[config.mk]
export PLATFORM = ihp-sg13g2
export DESIGN_NAME = hazard_ctrl
export DESIGN_NICKNAME = d
export VERILOG_FILES = /design/src/rtl/hazard_ctrl.sv
export SDC_FILE = /design/constraint.sdc
export NUM_CORES = 1
export LEC_CHECK = 0
export ABC_AREA = 1
export BUFFER_PORTS_ARGS = -buffer_cell sg13g2_buf_1
export CELL_PAD_IN_SITES_DETAIL_PLACEMENT = 0
export CELL_PAD_IN_SITES_GLOBAL_PLACEMENT = 1
export CORE_MARGIN = 22
export CORE_UTILIZATION = 32
export CTS_BUF_LIST = sg13g2_buf_8
export DETAILED_ROUTE_END_ITERATION = 16
export GPL_TIMING_DRIVEN = 0
export HOLD_SLACK_MARGIN = 0.15
export PLACE_DENSITY = 0.95
export RECOVER_POWER = 25
export SYNTH_ARGS = -nofsm -noshare
export SYNTH_HDL_FRONTEND = slang
export SYNTH_SLANG_ARGS = --single-unit
export TNS_END_PERCENT = 5
[constraint.sdc]
create_clock -name clk -period 2.95 [get_ports clk]
set_input_delay 0.59 -clock clk [delete_from_list [all_inputs] [get_ports clk]]
set_output_delay 0.59 -clock clk [all_outputs]
set_load 0.01 [all_outputs]
[src/rtl/hazard_ctrl.sv]
// Hazard unit: EX/ID forwarding, load-use/branch/mul-div stalls.
// Optional stall counter enabled by defining HAZARD_PERF_EN.
module hazard_ctrl #(
    parameter int MULT_CYCLES = 5,
    parameter int DIV_CYCLES  = 10
) (
    input  logic        clk,
    input  logic        reset,
    input  logic [4:0]  rs_id,
    input  logic [4:0]  rt_id,
    input  logic        use_rs_id,
    input  logic        use_rt_id,
    input  logic        branch_id,
    input  logic [1:0]  md_id,
    input  logic [4:0]  rs_ex,
    input  logic [4:0]  rt_ex,
    input  logic [4:0]  dst_ex,
    input  logic [4:0]  dst_mem,
    input  logic [4:0]  dst_wb,
    input  logic        RegWrite_ex,
    input  logic        RegWrite_mem,
    input  logic        RegWrite_wb,
    input  logic [1:0]  MemtoReg_ex,
    input  logic [1:0]  MemtoReg_mem,
    output logic        stall,
    output logic        flush_ex,
    output logic [1:0]  fwd_a_ex,
    output logic [1:0]  fwd_b_ex,
    output logic        fwd_a_id,
    output logic        fwd_b_id,
    output logic        md_busy,
    output logic [31:0] stall_cnt
);

    localparam int CW = $clog2(DIV_CYCLES + 1);

    typedef enum logic {IDLE, BUSY} md_state_t;

    md_state_t     state, state_nxt;
    logic [CW-1:0] cnt, cnt_nxt;

    function automatic logic hit(input logic [4:0] dst,
                                 input logic       we,
                                 input logic [4:0] r);
        return we && (dst != 5'd0) && (dst == r);
    endfunction

    logic a_mem, a_wb, b_mem, b_wb;
    logic rs_ex_hit, rt_ex_hit, rs_mem_hit, rt_mem_hit;
    logic mem_load, load_use, br_haz, md_haz, issue;

    assign a_mem = hit(dst_mem, RegWrite_mem, rs_ex);
    assign a_wb  = hit(dst_wb, RegWrite_wb, rs_ex);
    assign b_mem = hit(dst_mem, RegWrite_mem, rt_ex);
    assign b_wb  = hit(dst_wb, RegWrite_wb, rt_ex);

    // MEM is the younger producer, so it wins over WB
    always_comb begin
        fwd_a_ex = 2'b00;
        fwd_b_ex = 2'b00;
        if (a_mem)     fwd_a_ex = 2'b01;
        else if (a_wb) fwd_a_ex = 2'b10;
        if (b_mem)     fwd_b_ex = 2'b01;
        else if (b_wb) fwd_b_ex = 2'b10;
    end

    assign rs_ex_hit  = use_rs_id && hit(dst_ex, RegWrite_ex, rs_id);
    assign rt_ex_hit  = use_rt_id && hit(dst_ex, RegWrite_ex, rt_id);
    assign rs_mem_hit = use_rs_id && hit(dst_mem, RegWrite_mem, rs_id);
    assign rt_mem_hit = use_rt_id && hit(dst_mem, RegWrite_mem, rt_id);
    assign mem_load   = (MemtoReg_mem == 2'b01);

    assign fwd_a_id = branch_id && rs_mem_hit && !mem_load;
    assign fwd_b_id = branch_id && rt_mem_hit && !mem_load;

    assign load_use = (MemtoReg_ex == 2'b01) && (rs_ex_hit || rt_ex_hit);
    assign br_haz   = branch_id &&
                      (rs_ex_hit || rt_ex_hit ||
                       (mem_load && (rs_mem_hit || rt_mem_hit)));
    assign md_haz   = (md_id != 2'b00) && md_busy;

    assign stall    = load_use || br_haz || md_haz;
    assign flush_ex = stall;

    assign md_busy = (state == BUSY);
    assign issue   = !stall && (md_id == 2'b01 || md_id == 2'b10);

    always_ff @(posedge clk or negedge reset) begin
        if (!reset) begin
            state <= IDLE;
            cnt   <= '0;
        end else begin
            state <= state_nxt;
            cnt   <= cnt_nxt;
        end
    end

    always_comb begin
        cnt_nxt = cnt;
        if (issue)
            cnt_nxt = (md_id == 2'b01) ? CW'(MULT_CYCLES)
                                       : CW'(DIV_CYCLES);
        else if (cnt != '0)
            cnt_nxt = cnt - CW'(1);
        state_nxt = (cnt_nxt != '0) ? BUSY : IDLE;
    end

`ifdef HAZARD_PERF_EN
    logic [31:0] perf_q;

    always_ff @(posedge clk or negedge reset) begin
        if (!reset)
            perf_q <= '0;
        else if (stall && (perf_q != 32'hFFFF_FFFF))
            perf_q <= perf_q + 32'd1;
    end

    assign stall_cnt = perf_q;
`else
    assign stall_cnt = 32'd0;
`endif

endmodule

# Yosys cells after proc, flatten, opt, wreduce, memory -nomap -nowiden
# Cells that the tools add are included.
[totals]
regBits = 5
input_bits = 49
out_inout_bits = 41
wordCells = 61
[classes]
addsub = 1
n_eq_ne = 12
mux = 8
n_reduce_logical = 38
[ops]
columns = ["operator", "n"]
rows = [
  ["equality test 5 bit", 8],
  ["logical AND 1 bit", 24],
  ["nonzero test 5 bit", 3],
  ["two-way mux 4 bit", 3],
  ["two-way mux 2 bit", 4],
  ["nonzero test 4 bit", 2],
  ["equality test 2 x 1 -> 1 bit (second input constant)", 3],
  ["logical OR 1 bit", 6],
  ["subtractor 4 x 1 -> 4 bit (second input constant)", 1],
  ["equality test 2 bit (second input constant)", 1],
  ["zero test 1 bit", 2],
  ["nonzero test 2 bit", 1],
  ["two-way mux 1 bit", 1],
]

# Logic depth before layout (Yosys ltp)
# Gate-level depths: netlist (run 1).
[logic_depth]
ltp_word = 15
ltp_mapped = 15

# Least setup slack after synthesis (run 1)
# No wires, ideal clock.
[synth_path]
path_kind = "input to output"
start = "in dst_mem[4]"
end = "out stall"
arrival_ns = 1.253
t_required_ns = 2.360
slack_ns = 1.107
cell_stages = 10
cell_sequence = "buf_16 xor2_1 nor2_2 nand3_1 nand2_2 nand2_2 nand2_2 nand2_2 nand2_1 buf_1"
[synth_via]
elab_chain_len = 10
elab_cells_between_ends = 14
[synth_rtl]
columns = ["item", "line_no", "text"]
rows = [
  ["start: declaration", "18", "input logic [4:0] dst_mem,"],
  ["nonzero test 5 bit", "45", "return we && (dst != 5'd0) && (dst == r);"],
  ["logical AND 1 bit (2 in a row)", "45", ""],
  ["logical AND 1 bit, on equally long branches", "69, 70", ""],
  ["logical OR 1 bit *", "79", "(mem_load && (rs_mem_hit || rt_mem_hit)));"],
  ["logical AND 1 bit *", "79", ""],
  ["logical OR 1 bit *", "78", "(rs_ex_hit || rt_ex_hit ||"],
  ["logical AND 1 bit *", "77", "assign br_haz = branch_id &&"],
  ["logical OR 1 bit * (2 in a row)", "82", "assign stall = load_use || br_haz || md_haz;"],
  ["end: declaration", "25", "output logic stall,"],
]
# Every way passes the cells marked *; elsewhere a longest branch is shown, timed or not.

# Worst setup path in the final report (run 1)
[layout_path]
start = "in dst_mem[0]"
end = "out stall"
# The elaborated chain is that of the path after synthesis.

==> reports/results.tsv, run 1 <==
metric	value	unit
critPathMaxFanout	6	
chipWidth	122	µm
final.setup.tns	0	ns
fin_crit	2.18	ns
fin_ws	0.769	ns
hp-class	reg -> reg	
tap_cells	0	
cts-hold-fix-buffers	0	
area_growth	36.4	%
diodes	0	
gr-total-overflow	0	
finalMaxSlewViolations	0	
vias	1153	
avgRoutedWirePerCell	20.1	µm
startpoint_type	input pin	
synth-seq-area-share	12.6	%
io_pins	90	
power.density	154	mW/mm²
fmax	458	MHz
synthCells	184	
yosysWarningCount	1	
cts_setup_buffers	0	
drc	0	
arrival	1.59	ns
timing.max_cap.violations	0	
die_area	0.0149	mm²
cts_max_level	1	
power.switching	0.000128	W
power.leakage	210	nW
swShare	31.4	%
p_seq_share	34.6	%
combinationalPowerShare	41.2	%
period_share	73.9	%
cts_root_buf	buf_8	
maxSlewHeadroom	92.9	%
setup_viol	0	
cts_made_buffers	3	
final_layout_size_suffix_gt1_share	5.45	%
cts.sinks	5	
grt.total_usage	4.98	%
drv_fanout	0	
fill_cells	394	
rsz0062_at_grt	false	
grt_pass1_vias	1233	
pwr-share-clk	24.1	%
dr.pass1.iters	4	
antenna_found_initial	0	
tightestPinTransition	0.178	ns
synth_area	0.00194	mm²
instances_no_fill	275	
final_hold_viol_count	0	
end_kind	primary output	
p_int	0.000280	W
pre_cts_ws	0.755	ns
die_h	122	µm
hpwlAfterDp	5.03	mm
grt_pass1_wl	7.91	mm
ant_nets	0	
avgViaCountPerCell	4.19	
critPathKind	in -> out	
rows	20	
nets	325	
cts_max_path_buffers	2	
clk_latency	0.12	ns
cp.required	2.36	ns
clk_pin_slew	0.02	ns
dp_cells	271	
ys_seq_elements	5	
ys_types	24	
grt_max_degree	8	
core-area	0.00588	mm²
cts_tree	built	
numPortBuffers	56	
vdd_drop_max	0.00288	V
cts_resized	0	
start_util	33.0	%
drt_iter0_markers	34	
outcome	finished clean	
skew	0.000670	ns
gp_congestion	0.539	
syn_area_per_cell	10.6	µm²
wl	5.53	mm
worst max-delay path: stages:
cell     delay, ns
buf_1         0.14
inv_1         0.10
nand2_2       0.05
nor2_2        0.03
nor2b_2       0.10
nand3_1       0.18
nand2_2       0.06
nand2_2       0.05
nand2_2       0.03
nand2_2       0.05
nand2_1       0.05
buf_1         0.07
buf_1         0.09
layer usage:
metal | vias to the layer above | routed length [µm] | global-route usage (%)
Metal1 | 698 | - | -
Metal2 | 451 | 3000 | 12.5
Metal4 | 0 | 39 | 0
Metal3 | 4 | 2490 | 7.95
Metal5 | - | 0 | 0
flip-flops by register name, summed over array words and instances (netlist names):
register and cells:
cnt 4, md_busy 1
cell type report:
class	instances	area [µm²]	area share (%)
Multi-Input combinational cell	125	1300	48.9
Timing Repair Buffer	56	406	15.3
Buffer	36	299	11.3
Sequential cell	5	245	9.25
Tie cell	32	232	8.77
Inverter	17	94.3	3.56
Clock buffer	3	70.8	2.67
Clock inverter	1	5.44	0.205
cells in the mapped netlist (all sizes together):
cell    instances  area (µm²)
buf            36         299
nand2          29         232
xnor2          22         319
inv            17        94.3
nor2           15         120
xor2           12         174
o21ai          10        90.7
nand3           9        81.6
nor2b           9        85.3
nor4            6        65.3
dfrbpq          5         245
nor3            4        36.3
a21oi           3        27.2
nand2b          2        18.1
a22oi           1        10.8
nand4           1        10.9
or2             1        9.07
or4             1        14.5
tielo           1        7.26
stage by stage:
stage	hold WS (ns)	power [W]	cell area [µm²]	utilization (%)
final	0.380	0.000409	2650	45.1
after global routing	0.424	0.000438	2650	45.1
after detailed placement	0.377	0.000308	2570	43.8
after floorplan	0.335	0.000255	2170	-
after global placement	0.364	0.000302	2570	43.8
after CTS	0.383	0.000407	2650	45.1
cell families (layout without fill, tap and decap cells):
kind of cell           after synthesis  in the layout  share of synthesized area [%]
AND/OR/NAND/NOR                     77             77                           34.7
buffers and inverters               53            113                           20.3
XOR/XNOR                            34             34                           25.4
AO/OA/AOI/OAI                       14             14                           6.63
flip-flops                           5              5                           12.6
other                                1             32                          0.374
final timing paths:
check | to | cells past startpoint | slack, ns | startpoint
hold reg to reg | cnt[0] | 3 | 0.38 | cnt[0]
setup reg to reg | md_busy | 9 | 2.00 | cnt[0]
setup / recovery | stall | 13 | 0.77 | dst_mem[0]
max in group asynchronous | cnt[3] | 1 | 2.20 | reset
hold / removal | cnt[0] | 3 | 0.38 | cnt[0]
min in group asynchronous | cnt[0] | 1 | 0.73 | reset
layout by cell type (no fill, tap or decap):
master,Yosys,routed
a21oi_1,3,3
a22oi_1,1,1
buf_1,35,91
buf_16,1,1
buf_8,0,3
dfrbpq_1,5,5
inv_1,16,17
inv_2,1,1
nand2_1,23,23
nand2_2,6,6
nand2b_1,2,2
nand3_1,9,9
nand4_1,1,1
nor2_1,12,12
nor2_2,3,3
nor2b_1,8,8
nor2b_2,1,1
nor3_1,4,4
nor4_1,6,6
o21ai_1,10,10
or2_1,1,1
or4_1,1,1
tielo,1,32
xnor2_1,22,22
xor2_1,12,12
power groups by stage:
stage / registers, W / logic [W] / clock network, W
floorplan: 0.000140 / 0.000114 / 0
global placement: 0.000142 / 0.000161 / 0
detailed placement: 0.000142 / 0.000166 / 0
CTS: 0.000141 / 0.000167 / 0.0000989
global route: 0.000144 / 0.000192 / 0.000102
finish: 0.000142 / 0.000169 / 0.0000986
Note: power is estimated with default switching activity, not from simulation.
==> run 2, diff against run 1 <==
--- a/config.mk
+++ b/config.mk
@@ -10,7 +10,7 @@
 export CELL_PAD_IN_SITES_DETAIL_PLACEMENT = 0
 export CELL_PAD_IN_SITES_GLOBAL_PLACEMENT = 1
 export CORE_MARGIN = 22
-export CORE_UTILIZATION = 32
+export CORE_UTILIZATION = 30
 export CTS_BUF_LIST = sg13g2_buf_8
 export DETAILED_ROUTE_END_ITERATION = 16
 export GPL_TIMING_DRIVEN = 0
==> constraint.sdc (replaced) <==
create_clock -name clk -period 2.3 [get_ports clk]
set_input_delay 0.46 -clock clk [delete_from_list [all_inputs] [get_ports clk]]
set_output_delay 0.46 -clock clk [all_outputs]
set_load 0.01 [all_outputs]
==> run 2 against run 1 <==
Net effect: power increased by 28%; critical endpoint unchanged; routed wire length about the same; via count is 1.7% higher.
==> reports/results.tsv, run 2 (synthesis results as in run 1) <==
metric	value	unit
antenna_found_initial	0	
die_h	124	µm
final_common_cell	buf_1	
area_growth	36.4	%
grt_pass1_wl	8.25	mm
fin_crit	1.89	ns
pwr-share-clk	24.7	%
chipWidth	124	µm
dr.pass1.iters	4	
final_core_util	41.6	%
seq_area	245	µm²
fill_cells	469	
timing.max_cap.violations	0	
fin_area	0.00265	mm²
power.leakage	233	nW
power.density	198	mW/mm²
r2r-end	md_busy	
die_area	0.0155	mm²
drv_fanout	0	
mostFrequentLayoutCells	91 x buf_1, 32 x tielo, 23 x nand2_1, 22 x xnor2_1, 17 x inv_1	
vdd_drop_max	0.00346	V
cts_max_path_buffers	2	
avgViaCountPerCell	4.27	
io_pins	90	
cts-hold-fix-buffers	0	
vias	1173	
gr-total-overflow	0	
cts_setup_buffers	0	
outcome	finished clean	
drt_iter0_markers	63	
clk_latency	0.12	ns
tap_cells	0	
final_layout_size_suffix_gt1_share	5.45	%
min-delay-start	cnt[0]	
arrival	1.43	ns
grt_pass1_vias	1243	
min_to	cnt[0]	
grt_max_degree	8	
cp.required	1.84	ns
avgRoutedWirePerCell	20.1	µm
p_seq_share	34.6	%
multiInputGateArea	0.00130	mm²
cts.sinks	5	
cts_resized	0	
reg2reg_slack	1.37	ns
fmax	530	MHz
wl	5.52	mm
nets	325	
clk_pin_slew	0.02	ns
final_hold_viol_count	0	
cts_tree	built	
tightestPinTransition	0.189	ns
p_int	0.000360	W
critPathKind	in -> out	
drc	0	
start_util	30.5	%
rows	21	
hold_depth	3	
core-area	0.00636	mm²
skew	0.000588	ns
grt.total_usage	4.91	%
diodes	0	
place_area	0.00257	mm²
hpwlAfterDp	5.07	mm
rsz0062_at_grt	false	
power.switching	0.000165	W
finalMaxSlewViolations	0	
cts_max_level	1	
whs	0.365	ns
end_kind	primary output	
hp-class	reg -> reg	
startpoint_type	input pin	
setup_viol	0	
numPortBuffers	56	
gp_congestion	0.543	
critPathMaxFanout	6	
swShare	31.4	%
maxSlewHeadroom	92.5	%
cts_root_buf	buf_8	
final.setup.tns	0	ns
largest_reg_flops	4	
period_share	82.0	%
rr_worst_depth	9	
cts_made_buffers	3	
r2r_start	cnt[0]	
ant_nets	0	
combinationalPowerShare	40.8	%
top_register	cnt	
==> run 2: cell counts in the layout (fill, tap and decap cells not counted) <==
Identical to the previous run, type by type.
==> run 2: per-layer routing <==
layer	GRT usage (%)	wire length, µm	part of all wire [%]	vias to the layer above
Metal1	-	-	-	699
Metal2	13.1	3190	58	462
Metal3	7.30	2310	42	12
Metal4	0	29	0.52	0
Metal5	0	0	0	-
==> run 2: critical path, stage by stage <==
cell     delay (ns)
buf_1          0.14
inv_1          0.09
nand2_2        0.05
nor2_2         0.03
nor2b_2        0.09
nand3_1        0.16
nand2_2        0.06
nand2_2        0.05
nand2_2        0.03
nand2_2        0.05
nand2_1        0.05
buf_1          0.07
buf_1          0.09
==> run 2: worst max path at each step <==
| stage | slack [ns] | to | start |
|---|---|---|---|
| after floorplan | 0.72 | stall | dst_mem[4] |
| after global placement | 0.40 | stall | dst_mem[0] |
| after detailed placement | 0.39 | stall | dst_mem[0] |
| after CTS | 0.38 | stall | dst_mem[0] |
| after global routing | 0.26 | stall | dst_mem[0] |
| final | 0.41 | stall | dst_mem[0] |
==> run 2: through the flow <==
| stage | worst slack [ns] | total power (W) | std cells |
|---|---|---|---|
| 6_report | 0.413 | 0.000525 | 275 |
| 5_1_grt | 0.261 | 0.000564 | 275 |
| 4_1_cts | 0.384 | 0.000525 | 275 |
| 3_5_place_dp | 0.387 | 0.000393 | 271 |
| 3_3_place_gp | 0.396 | 0.000389 | 271 |
| 2_1_floorplan | 0.717 | 0.000327 | 215 |
==> run 2: power by group through the flow <==
stage / Combinational (W) / Sequential (W) / Clock, W
after floorplan: 0.000147 / 0.000180 / 0
after global placement: 0.000206 / 0.000182 / 0
after detailed placement: 0.000211 / 0.000182 / 0
after CTS: 0.000211 / 0.000182 / 0.000132
after global routing: 0.000241 / 0.000185 / 0.000138
final: 0.000214 / 0.000181 / 0.000129
==> run 2: layout make-up <==
type,instances,area share (%)
timing repair buffer,56,15.3
clock inverter,1,0.205
tie,32,8.77
clock buffer,3,2.67
multi-input combinational,125,48.9
inverter,17,3.56
buffer,36,11.3
sequential,5,9.25
==> run 3, diff against run 2 <==
==> constraint.sdc (replaced) <==
create_clock -name clk -period 1.75 [get_ports clk]
set_input_delay 0.35 -clock clk [delete_from_list [all_inputs] [get_ports clk]]
set_output_delay 0.35 -clock clk [all_outputs]
set_load 0.01 [all_outputs]
==> run 3 against run 2 <==
Net effect: sequential power is 31% higher; combinational power rose by 32%; final area up 0.55%.
==> reports/results.tsv, run 3 (synthesis results as in run 1) <==
metric	value	unit
place_area	0.00257	mm²
power	0.000690	W
gp_congestion	0.543	
hp-class	reg -> reg	
die_h	124	µm
cts_max_path_buffers	2	
setup_viol	0	
grt.total_usage	4.91	%
dp_cells	271	
end_kind	primary output	
r2r_start	cnt[0]	
arrival	1.23	ns
vdd_drop_max	0.00455	V
top_register	cnt	
final_hold_viol_count	0	
fin_ws	0.168	ns
slowest_delay	0.15	ns
die_area	0.0155	mm²
grt_pass1_vias	1243	
critPathKind	in -> out	
ant_nets	0	
mostFrequentLayoutCells	88 x buf_1, 32 x tielo, 23 x nand2_1, 22 x xnor2_1, 17 x inv_1	
fin_crit	1.58	ns
tightestPinTransition	0.191	ns
pre_cts_ws	0.0567	ns
cts_tree	built	
startpoint_type	input pin	
cp.required	1.40	ns
cts_made_buffers	3	
slowest_stage	nand3_1	
period_share	90.4	%
avgRoutedWirePerCell	20.0	µm
gr-total-overflow	0	
seq_area	245	µm²
grt_pass1_wl	8.25	mm
io_pins	90	
dr.pass1.iters	4	
clk_pin_slew	0.02	ns
power.density	259	mW/mm²
fill_cells	471	
vias	1179	
tap_cells	0	
drc	0	
critPathMaxFanout	5	
cts_max_level	1	
core-area	0.00636	mm²
rr_worst_depth	9	
reg2reg_slack	0.82	ns
instances_no_fill	276	
nets	326	
cts-hold-fix-buffers	0	
timing.critical_path.mode_cell	nand2_2	
area_growth	37.2	%
clk_latency	0.12	ns
drv_fanout	0	
wl	5.53	mm
largest_reg_flops	4	
min-delay-start	cnt[0]	
crit_chain	buf_2 -> inv_2 -> nand2b_1 -> nor2_2 -> nor2b_2 -> nand3_1 -> nand2_2 -> nand2_2 -> nand2_2 -> nand2_2 -> nand2_1 -> buf_1 -> buf_1	
final_common_cell	buf_1	
numPortBuffers	56	
avgViaCountPerCell	4.27	
fmax	632	MHz
maxSlewHeadroom	92.4	%
hold_depth	3	
outcome	finished clean	
cts.sinks	5	
cts_root_buf	buf_8	
diodes	0	
antenna_found_initial	0	
timing.max_cap.violations	0	
r2r-end	md_busy	
drt_iter0_markers	68	
finalMaxSlewViolations	0	
final.setup.tns	0	ns
min_to	cnt[0]	
final_layout_size_suffix_gt1_share	6.88	%
multiInputGateArea	0.00130	mm²
fin_area	0.00266	mm²
rows	21	
hpwlAfterDp	5.07	mm
power.leakage	232	nW
start_util	30.5	%
skew	0.000609	ns
rsz0062_at_grt	false	
grt_max_degree	8	
chipWidth	124	µm
-- run 3: cell count changes in the layout (fill, tap and decap cells not counted), sizes merged --
cell  delta
buf      +1
-- run 3: layer usage --
metal	vias up	track usage [%]	share of wire, %	wire length, µm
Metal1	701	-	-	-
Metal2	468	13.1	58	3190
Metal3	10	7.30	42	2310
Metal4	0	0	0.51	28
Metal5	-	0	0	0
-- run 3: final cells by class --
type	count	share of cell area, %
Clock inverter	1	0.204
Timing Repair Buffer	57	15.8
Tie cell	32	8.72
Clock buffer	3	2.66
Multi-Input combinational cell	125	48.6
Inverter	17	3.54
Buffer	36	11.2
Sequential cell	5	9.20
-- run 3: stage by stage --
stage               utilization [%]  hold slack, ns
finish                         41.9           0.365
global route                   41.9           0.422
CTS                            41.6           0.372
detailed placement             40.4           0.364
global placement               40.4           0.364
floorplan                         -           0.335
-- run 3: repair_timing --
action                                  in CTS  in global routing
resized for setup                            0                  4
endpoints found under the setup margin       0                  2
endpoints found under the hold margin        0                  0
setup buffers                                0                  1
-- run 3: worst max path at each step --
stage          startpoint  endpoint  slack, ns
3_5_place_dp   dst_mem[0]     stall       0.06
4_1_cts        dst_mem[0]     stall       0.05
3_3_place_gp   dst_mem[0]     stall       0.07
5_1_grt        dst_mem[0]     stall       0.03
6_report       dst_mem[3]     stall       0.17
2_1_floorplan  dst_mem[4]     stall       0.39
-- run 3: worst max-delay path, delay by kind of cell --
family / cells / cell delay (ns)
simple gates: 9 / 0.57
buf+inv: 4 / 0.32
-- run 3: where the power goes --
| part | switching, W | internal, W | total [W] |
|---|---|---|---|
| clock | 0.0000424 | 0.000127 | 0.000170 |
| sequential | 0.0000156 | 0.000223 | 0.000238 |
| combinational | 0.000159 | 0.000124 | 0.000282 |
